$ cat config.mk
export PLATFORM = asap7
export DESIGN_NAME = dcache_ctrl
export DESIGN_NICKNAME = d
export VERILOG_FILES = /design/src/rtl/dcache_ctrl.sv
export SDC_FILE = /design/constraint.sdc
export NUM_CORES = 2
export LEC_CHECK = 0
export ABC_AREA = 1
export BUFFER_PORTS_ARGS = -buffer_cell BUFx2_ASAP7_75t_R
export CORE_MARGIN = 2.5
export CORE_UTILIZATION = 45
export CORNER = BC
export CTS_CLUSTER_DIAMETER = 15
export DETAILED_ROUTE_END_ITERATION = 16
export GPL_TIMING_DRIVEN = 0
export SLEW_MARGIN = 20
export SYNTH_ARGS = -nofsm -noshare
export SYNTH_HDL_FRONTEND = slang
export SYNTH_SLANG_ARGS = --single-unit
$ cat constraint.sdc
# times in ps, capacitances in fF
create_clock -name clk -period 950 [get_ports clk]
set_clock_uncertainty 5 [all_clocks]
set_input_delay 47.5 -clock clk [delete_from_list [all_inputs] [get_ports clk]]
set_output_delay 47.5 -clock clk [all_outputs]
set_load 1 [all_outputs]
$ cat src/rtl/dcache_ctrl.sv
// Direct-mapped write-back/write-allocate data cache controller, single-word CPU port, line-wide memory port.
// Optional hit/miss counters are built in when DCACHE_STATS_EN is defined.
module dcache_ctrl #(
    parameter int NUM_SETS   = 16,
    parameter int LINE_WORDS = 4
) (
    input  logic                     clk,
    input  logic                     reset,
    input  logic                     is_input_valid,
    input  logic [31:0]              addr,
    input  logic                     mem_read,
    input  logic                     mem_write,
    input  logic [31:0]              din,
    output logic                     is_ready,
    output logic                     is_output_valid,
    output logic [31:0]              dout,
    output logic                     is_hit,
    input  logic                     mem_is_ready,
    output logic                     mem_is_input_valid,
    output logic                     mem_rd,
    output logic                     mem_wr,
    output logic [31:0]              mem_addr,
    output logic [32*LINE_WORDS-1:0] mem_din,
    input  logic [32*LINE_WORDS-1:0] mem_dout,
`ifdef DCACHE_STATS_EN
    output logic [31:0]              hit_count,
    output logic [31:0]              miss_count,
`endif
    input  logic                     mem_is_output_valid
);
    localparam int OFF_W  = $clog2(LINE_WORDS);
    localparam int IDX_W  = $clog2(NUM_SETS);
    localparam int TAG_W  = 30 - OFF_W - IDX_W;
    localparam int LINE_W = 32 * LINE_WORDS;

    typedef enum logic [1:0] {IDLE, COMPARE, WRITEBACK, ALLOCATE} state_t;

    state_t            state_q, state_d;
    logic [31:0]       addr_q, addr_d;
    logic [31:0]       din_q, din_d;
    logic              wr_q, wr_d;
    logic              miss_q, miss_d;
    logic              fill_sent_q, fill_sent_d;

    logic              valid_q [NUM_SETS];
    logic              dirty_q [NUM_SETS];
    logic [TAG_W-1:0]  tag_q   [NUM_SETS];
    logic [LINE_W-1:0] data_q  [NUM_SETS];

    logic [OFF_W-1:0]  req_off;
    logic [IDX_W-1:0]  req_idx;
    logic [TAG_W-1:0]  req_tag;
    logic              lookup_hit;
    logic              store_we;
    logic              fill_we;
    logic              unused_byte_bits;

    assign req_off          = addr_q[2 +: OFF_W];
    assign req_idx          = addr_q[2 + OFF_W +: IDX_W];
    assign req_tag          = addr_q[31 -: TAG_W];
    assign lookup_hit       = valid_q[req_idx] && (tag_q[req_idx] == req_tag);
    assign unused_byte_bits = ^addr_q[1:0];

    // is_ready is gated by reset so it reads 0 while reset is held.
    assign is_ready = reset && (state_q == IDLE);
    assign is_hit   = is_output_valid && !miss_q;

    always_comb begin
        state_d            = state_q;
        addr_d             = addr_q;
        din_d              = din_q;
        wr_d               = wr_q;
        miss_d             = miss_q;
        fill_sent_d        = fill_sent_q;
        is_output_valid    = 1'b0;
        dout               = '0;
        mem_is_input_valid = 1'b0;
        mem_rd             = 1'b0;
        mem_wr             = 1'b0;
        mem_addr           = '0;
        mem_din            = '0;
        store_we           = 1'b0;
        fill_we            = 1'b0;
        case (state_q)
            IDLE: begin
                if (is_input_valid && (mem_read ^ mem_write)) begin
                    addr_d  = addr;
                    din_d   = din;
                    wr_d    = mem_write;
                    state_d = COMPARE;
                end
            end
            COMPARE: begin
                if (lookup_hit) begin
                    is_output_valid = 1'b1;
                    miss_d          = 1'b0;
                    state_d         = IDLE;
                    if (wr_q) store_we = 1'b1;
                    else      dout     = data_q[req_idx][{req_off, 5'b0} +: 32];
                end else begin
                    miss_d      = 1'b1;
                    fill_sent_d = 1'b0;
                    state_d     = (valid_q[req_idx] && dirty_q[req_idx]) ? WRITEBACK : ALLOCATE;
                end
            end
            WRITEBACK: begin
                mem_is_input_valid = 1'b1;
                mem_wr             = 1'b1;
                mem_addr           = {tag_q[req_idx], req_idx, {OFF_W{1'b0}}, 2'b00};
                mem_din            = data_q[req_idx];
                if (mem_is_ready) state_d = ALLOCATE;
            end
            ALLOCATE: begin
                // The fill request is withdrawn once accepted; the line arrives later as a pulse.
                if (!fill_sent_q) begin
                    mem_is_input_valid = 1'b1;
                    mem_rd             = 1'b1;
                    mem_addr           = {req_tag, req_idx, {OFF_W{1'b0}}, 2'b00};
                    if (mem_is_ready) fill_sent_d = 1'b1;
                end
                if (mem_is_output_valid) begin
                    fill_we = 1'b1;
                    state_d = COMPARE;
                end
            end
            default: state_d = IDLE;
        endcase
    end

    always_ff @(posedge clk or negedge reset) begin
        if (!reset) begin
            state_q     <= IDLE;
            addr_q      <= '0;
            din_q       <= '0;
            wr_q        <= 1'b0;
            miss_q      <= 1'b0;
            fill_sent_q <= 1'b0;
        end else begin
            state_q     <= state_d;
            addr_q      <= addr_d;
            din_q       <= din_d;
            wr_q        <= wr_d;
            miss_q      <= miss_d;
            fill_sent_q <= fill_sent_d;
        end
    end

    always_ff @(posedge clk or negedge reset) begin
        if (!reset) begin
            for (int i = 0; i < NUM_SETS; i++) begin
                valid_q[i] <= 1'b0;
                dirty_q[i] <= 1'b0;
            end
        end else begin
            if (store_we) dirty_q[req_idx] <= 1'b1;
            if (fill_we) begin
                valid_q[req_idx] <= 1'b1;
                dirty_q[req_idx] <= 1'b0;
            end
        end
    end

    // Tags and data need no reset: nothing reads them while the valid bit is clear.
    always_ff @(posedge clk) begin
        if (store_we) data_q[req_idx][{req_off, 5'b0} +: 32] <= din_q;
        if (fill_we) begin
            data_q[req_idx] <= mem_dout;
            tag_q[req_idx]  <= req_tag;
        end
    end

`ifdef DCACHE_STATS_EN
    logic [31:0] hit_count_q, miss_count_q;

    always_ff @(posedge clk or negedge reset) begin
        if (!reset) begin
            hit_count_q  <= '0;
            miss_count_q <= '0;
        end else if (is_output_valid) begin
            if (is_hit) hit_count_q  <= hit_count_q + 32'd1;
            else        miss_count_q <= miss_count_q + 32'd1;
        end
    end

    assign hit_count  = hit_count_q;
    assign miss_count = miss_count_q;
`endif
endmodule
==> flow_metrics.py <==
metrics = {
    "run_status": {
        "status": "complete, no violations",
    },
    "place": {
        "place_hpwl_um": 82970,
        "gp_congestion": 0.7309,
        "pre_cts_slack_ps": 339.6,
        "portBuffers": 390,
    },
    "global_routing": {
        "grt_max_degree": 45,
        "gr-total-overflow": 0,
        "grt_pass1_vias": 142800,
        "groute.usage.overall_pct": 23.03,
        "grt_pass1_wl_um": 141100,
    },
    "sta": {
        "period_minus_slack_ps": 784.1,
        "worst_pin_slew_ps": 252.8,
        "slew_violations": 0,
        "period_share_pct": 82.54,
        "timing.final.ws_setup_ps": 165.9,
        "hold_viol": 0,
        "tns_ps": 0,
        "rsz0062_at_grt": "false",
        "hold_slack_ps": 18.77,
        "timing.slew.headroom_pct": 20.99,
        "timing.fmax_mhz": 1275,
        "setup_viol": 0,
    },
    "routing": {
        "num_vias": 190700,
        "routed_wl_um": 115400,
        "drt-initial-drc-count": 4591,
        "first_pass_iters": 6,
        "wl_per_cell_um": 5.909,
        "vias_per_cell": 9.764,
        "final_antenna_net_count": 0,
        "remaining_drc_errors": 0,
    },
    "floorplan": {
        "ios": 397,
        "fp-row-count": 260,
        "dieHeight_um": 75.42,
        "initial_core_util_pct": 45.18,
        "die-area_mm2": 0.005689,
        "core_area_mm2": 0.004939,
        "die_width_um": 75.42,
    },
    "synth": {
        "synth_common_cells": "2766 x NAND2x1, 2432 x DFFHQNx1, 2336 x INVx1",
        "synthTopCellsByArea": "DFFHQNx1 32%, NAND3x1 15%, OAI21x1 12%",
        "yosysUniqueCellTypes": 43,
        "yosys.area.top_type": "DFFHQNx1",
        "yosysWarnings": 1,
        "synthArstFlopShare_pct": 3.911,
        "synth_flop_cell": "DFFHQNx1",
        "syn_area_mm2": 0.002232,
        "synth_cells": 17180,
        "ys_ff_latch": 2531,
        "synth_top_area_share_pct": 31.78,
        "syn_area_per_cell_um2": 0.1299,
        "yosysMostFrequentCell": "NAND2x1",
        "ys_seq_area_share_pct": 33.46,
    },
    "worst_setup_path": {
        "crit_slowest_cell": "BUFx2",
        "crit_required_ps": 898,
        "crit_path_end_kind": "primary output",
        "cp_common_cell": "BUFx2",
        "path_buf_inv": 8,
        "start_kind": "flip-flop",
        "worst-path-max-fanout": 10,
        "max_stage_delay_ps": 64,
        "critPathTopFamily": "buffers and inverters",
        "cp_data_arrival_time_ps": 732,
        "worst-setup-path-type": "flip-flop to primary output",
        "path_cells": "BUFx4f -> BUFx6f -> AND2x2 -> BUFx3 -> BUFx2 -> BUFx2 -> BUFx2 -> BUFx2 -> AOI221x1 -> OR4x1 -> AOI22x1 -> AND3x1 -> BUFx2",
    },
    "cts": {
        "cts_max_level": 4,
        "cts_buffer_depth": 4,
        "insertion_delay_ps": 116,
        "cts.sinks": 2531,
        "tritoncts": "done",
        "cts_buffers": 150,
        "clock-root-buffer": "BUFx16f",
        "clk_pin_slew_ps": 16,
    },
    "cells_and_area": {
        "nFillCells": 25630,
        "drive_gt1_share_pct": 20.21,
        "final_util_pct": 49.18,
        "final_nets": 18830,
        "area_growth_pct": 8.851,
        "num_antenna_cells": 0,
    },
    "pwr": {
        "leakagePower_nw": 1555,
        "finalPower_mw": 25.78,
        "vdd_drop_max_mv": 5.260,
        "power_density_mw_per_mm2": 10610,
    },
    "hold_path": {
        "hp-class": "input port to flip-flop",
    },
    "flow_run": {
        "drv_cap": 0,
    },
}
worst reg2reg max path: stages, from the launching register on:
cell and delay, ps:
DFFASRHQNx1 40, BUFx3 19, INVx2 29, NOR2x2 54
BUFx2 65, AOI21x1 30, NAND3x1 22, NAND2x1 18
NOR2x1 12, NAND2x1 18, NOR3x1 24, NAND3x1 32
NOR2x2 27, BUFx6f 32, AOI21x1 25, BUFx6f 24
BUFx12f 34, BUFx6f 49, OAI21x1 13, NAND2x2 11
layout make-up:
class / instances / area, µm² / share of cell area (%)
Clock inverter: 41 / 5.307 / 0.2185
Inverter: 2344 / 102.7 / 4.228
Buffer: 1745 / 184.4 / 7.588
Sequential cell: 2531 / 746.7 / 30.74
Tap cell: 782 / 22.80 / 0.9386
Clock buffer: 223 / 76.50 / 3.149
Multi-Input combinational cell: 10550 / 1198 / 49.31
Timing Repair Buffer: 1207 / 88.50 / 3.643
Tie cell: 103 / 4.505 / 0.1854
report_power, final:
group	internal (mW)	total, mW	switching [mW]
registers	6.20	6.72	0.520
logic	4.20	14.9	10.7
clock network	2.42	4.12	1.70
total	12.8	25.8	13.0
path summary, 6_finish.rpt:
path                       cells after the start             end  slack [ps]    startpoint
max                                           13        dout[18]         166     addr_q[5]
min reg2reg                                    1          miss_q          33        miss_q
max reg2reg                                   19  data_q[14][20]         344     addr_q[6]
min in group asynchronous                     10      addr_q[21]          44         reset
min                                            6   data_q[5][24]          19  mem_dout[24]
max in group asynchronous                     10      valid_q[2]         840         reset
flip-flops by register name, indices dropped and copies added (netlist names):
signal,flops
dirty_q,16
data_q,2048
valid_q,16
fill_sent_q,1
tag_q,384
miss_q,1
state_q,2
din_q,32
wr_q,1
addr_q,30
metrics by stage:
stage	instances	instance area, µm²
floorplan	17280	2236
global placement	18450	2288
detailed placement	18450	2288
CTS	19530	2429
global route	19530	2429
finish	19530	2429
metal layers:
metal / vias to the layer above / track usage, % / routed length (µm)
M7: - / 0 / 16
M6: 12 / 0.2140 / 363
M5: 302 / 10.38 / 8907
M4: 3728 / 19.10 / 24790
M3: 21620 / 41.33 / 48340
M2: 106400 / 43.61 / 32980
M1: 58600 / - / -
timing repair:
| item | CTS | global route |
|---|---|---|
| hold buffers | 815 | 0 |
| setup buffers | 0 | 0 |
| hold endpoints to repair | 962 | 0 |
| resized for setup | 0 | 0 |
cells by family (layout without fill, tap and decap cells):
family	after synthesis	in the layout	synth area share, %
AOI/OAI and AO/OA	4031	4031	20.87
xor gates and xnor gates	5	5	0.03593
buffers and inverters	4089	5560	12.86
DFF	2531	2531	33.46
other	2	103	0.003920
and+or+nand+nor	6517	6517	32.77
cells in the final DEF, fill, tap and decap left out, types with 24 or more instances in the layout:
| cell | synthesis | final |
|---|---|---|
| NAND2x1 | 2766 | 2766 |
| DFFHQNx1 | 2432 | 2432 |
| BUFx2 | 1164 | 2389 |
| INVx1 | 2336 | 2337 |
| OAI21x1 | 2242 | 2242 |
| NAND3x1 | 2085 | 2085 |
| NOR2x1 | 951 | 951 |
| AO21x1 | 654 | 654 |
| AO221x1 | 303 | 303 |
| AND3x1 | 272 | 272 |
| BUFx12f | 206 | 206 |
| BUFx6f | 184 | 184 |
| OA211x2 | 177 | 177 |
| OA21x2 | 174 | 174 |
| AOI22x1 | 152 | 152 |
| AND2x2 | 144 | 144 |
| BUFx24 | 0 | 143 |
| AOI21x1 | 138 | 138 |
| AND5x1 | 126 | 126 |
| DFFASRHQNx1 | 99 | 99 |
| TIEHIx1 | 1 | 99 |
| BUFx3 | 95 | 96 |
| OR4x1 | 94 | 94 |
| AO32x1 | 88 | 88 |
| BUFx4 | 62 | 64 |
| AO22x1 | 46 | 46 |
| BUFx4f | 12 | 33 |
| NAND2x2 | 28 | 28 |
| NOR3x1 | 27 | 27 |
| INVx3 | 0 | 24 |
Note: power is estimated with default switching activity, not from simulation.
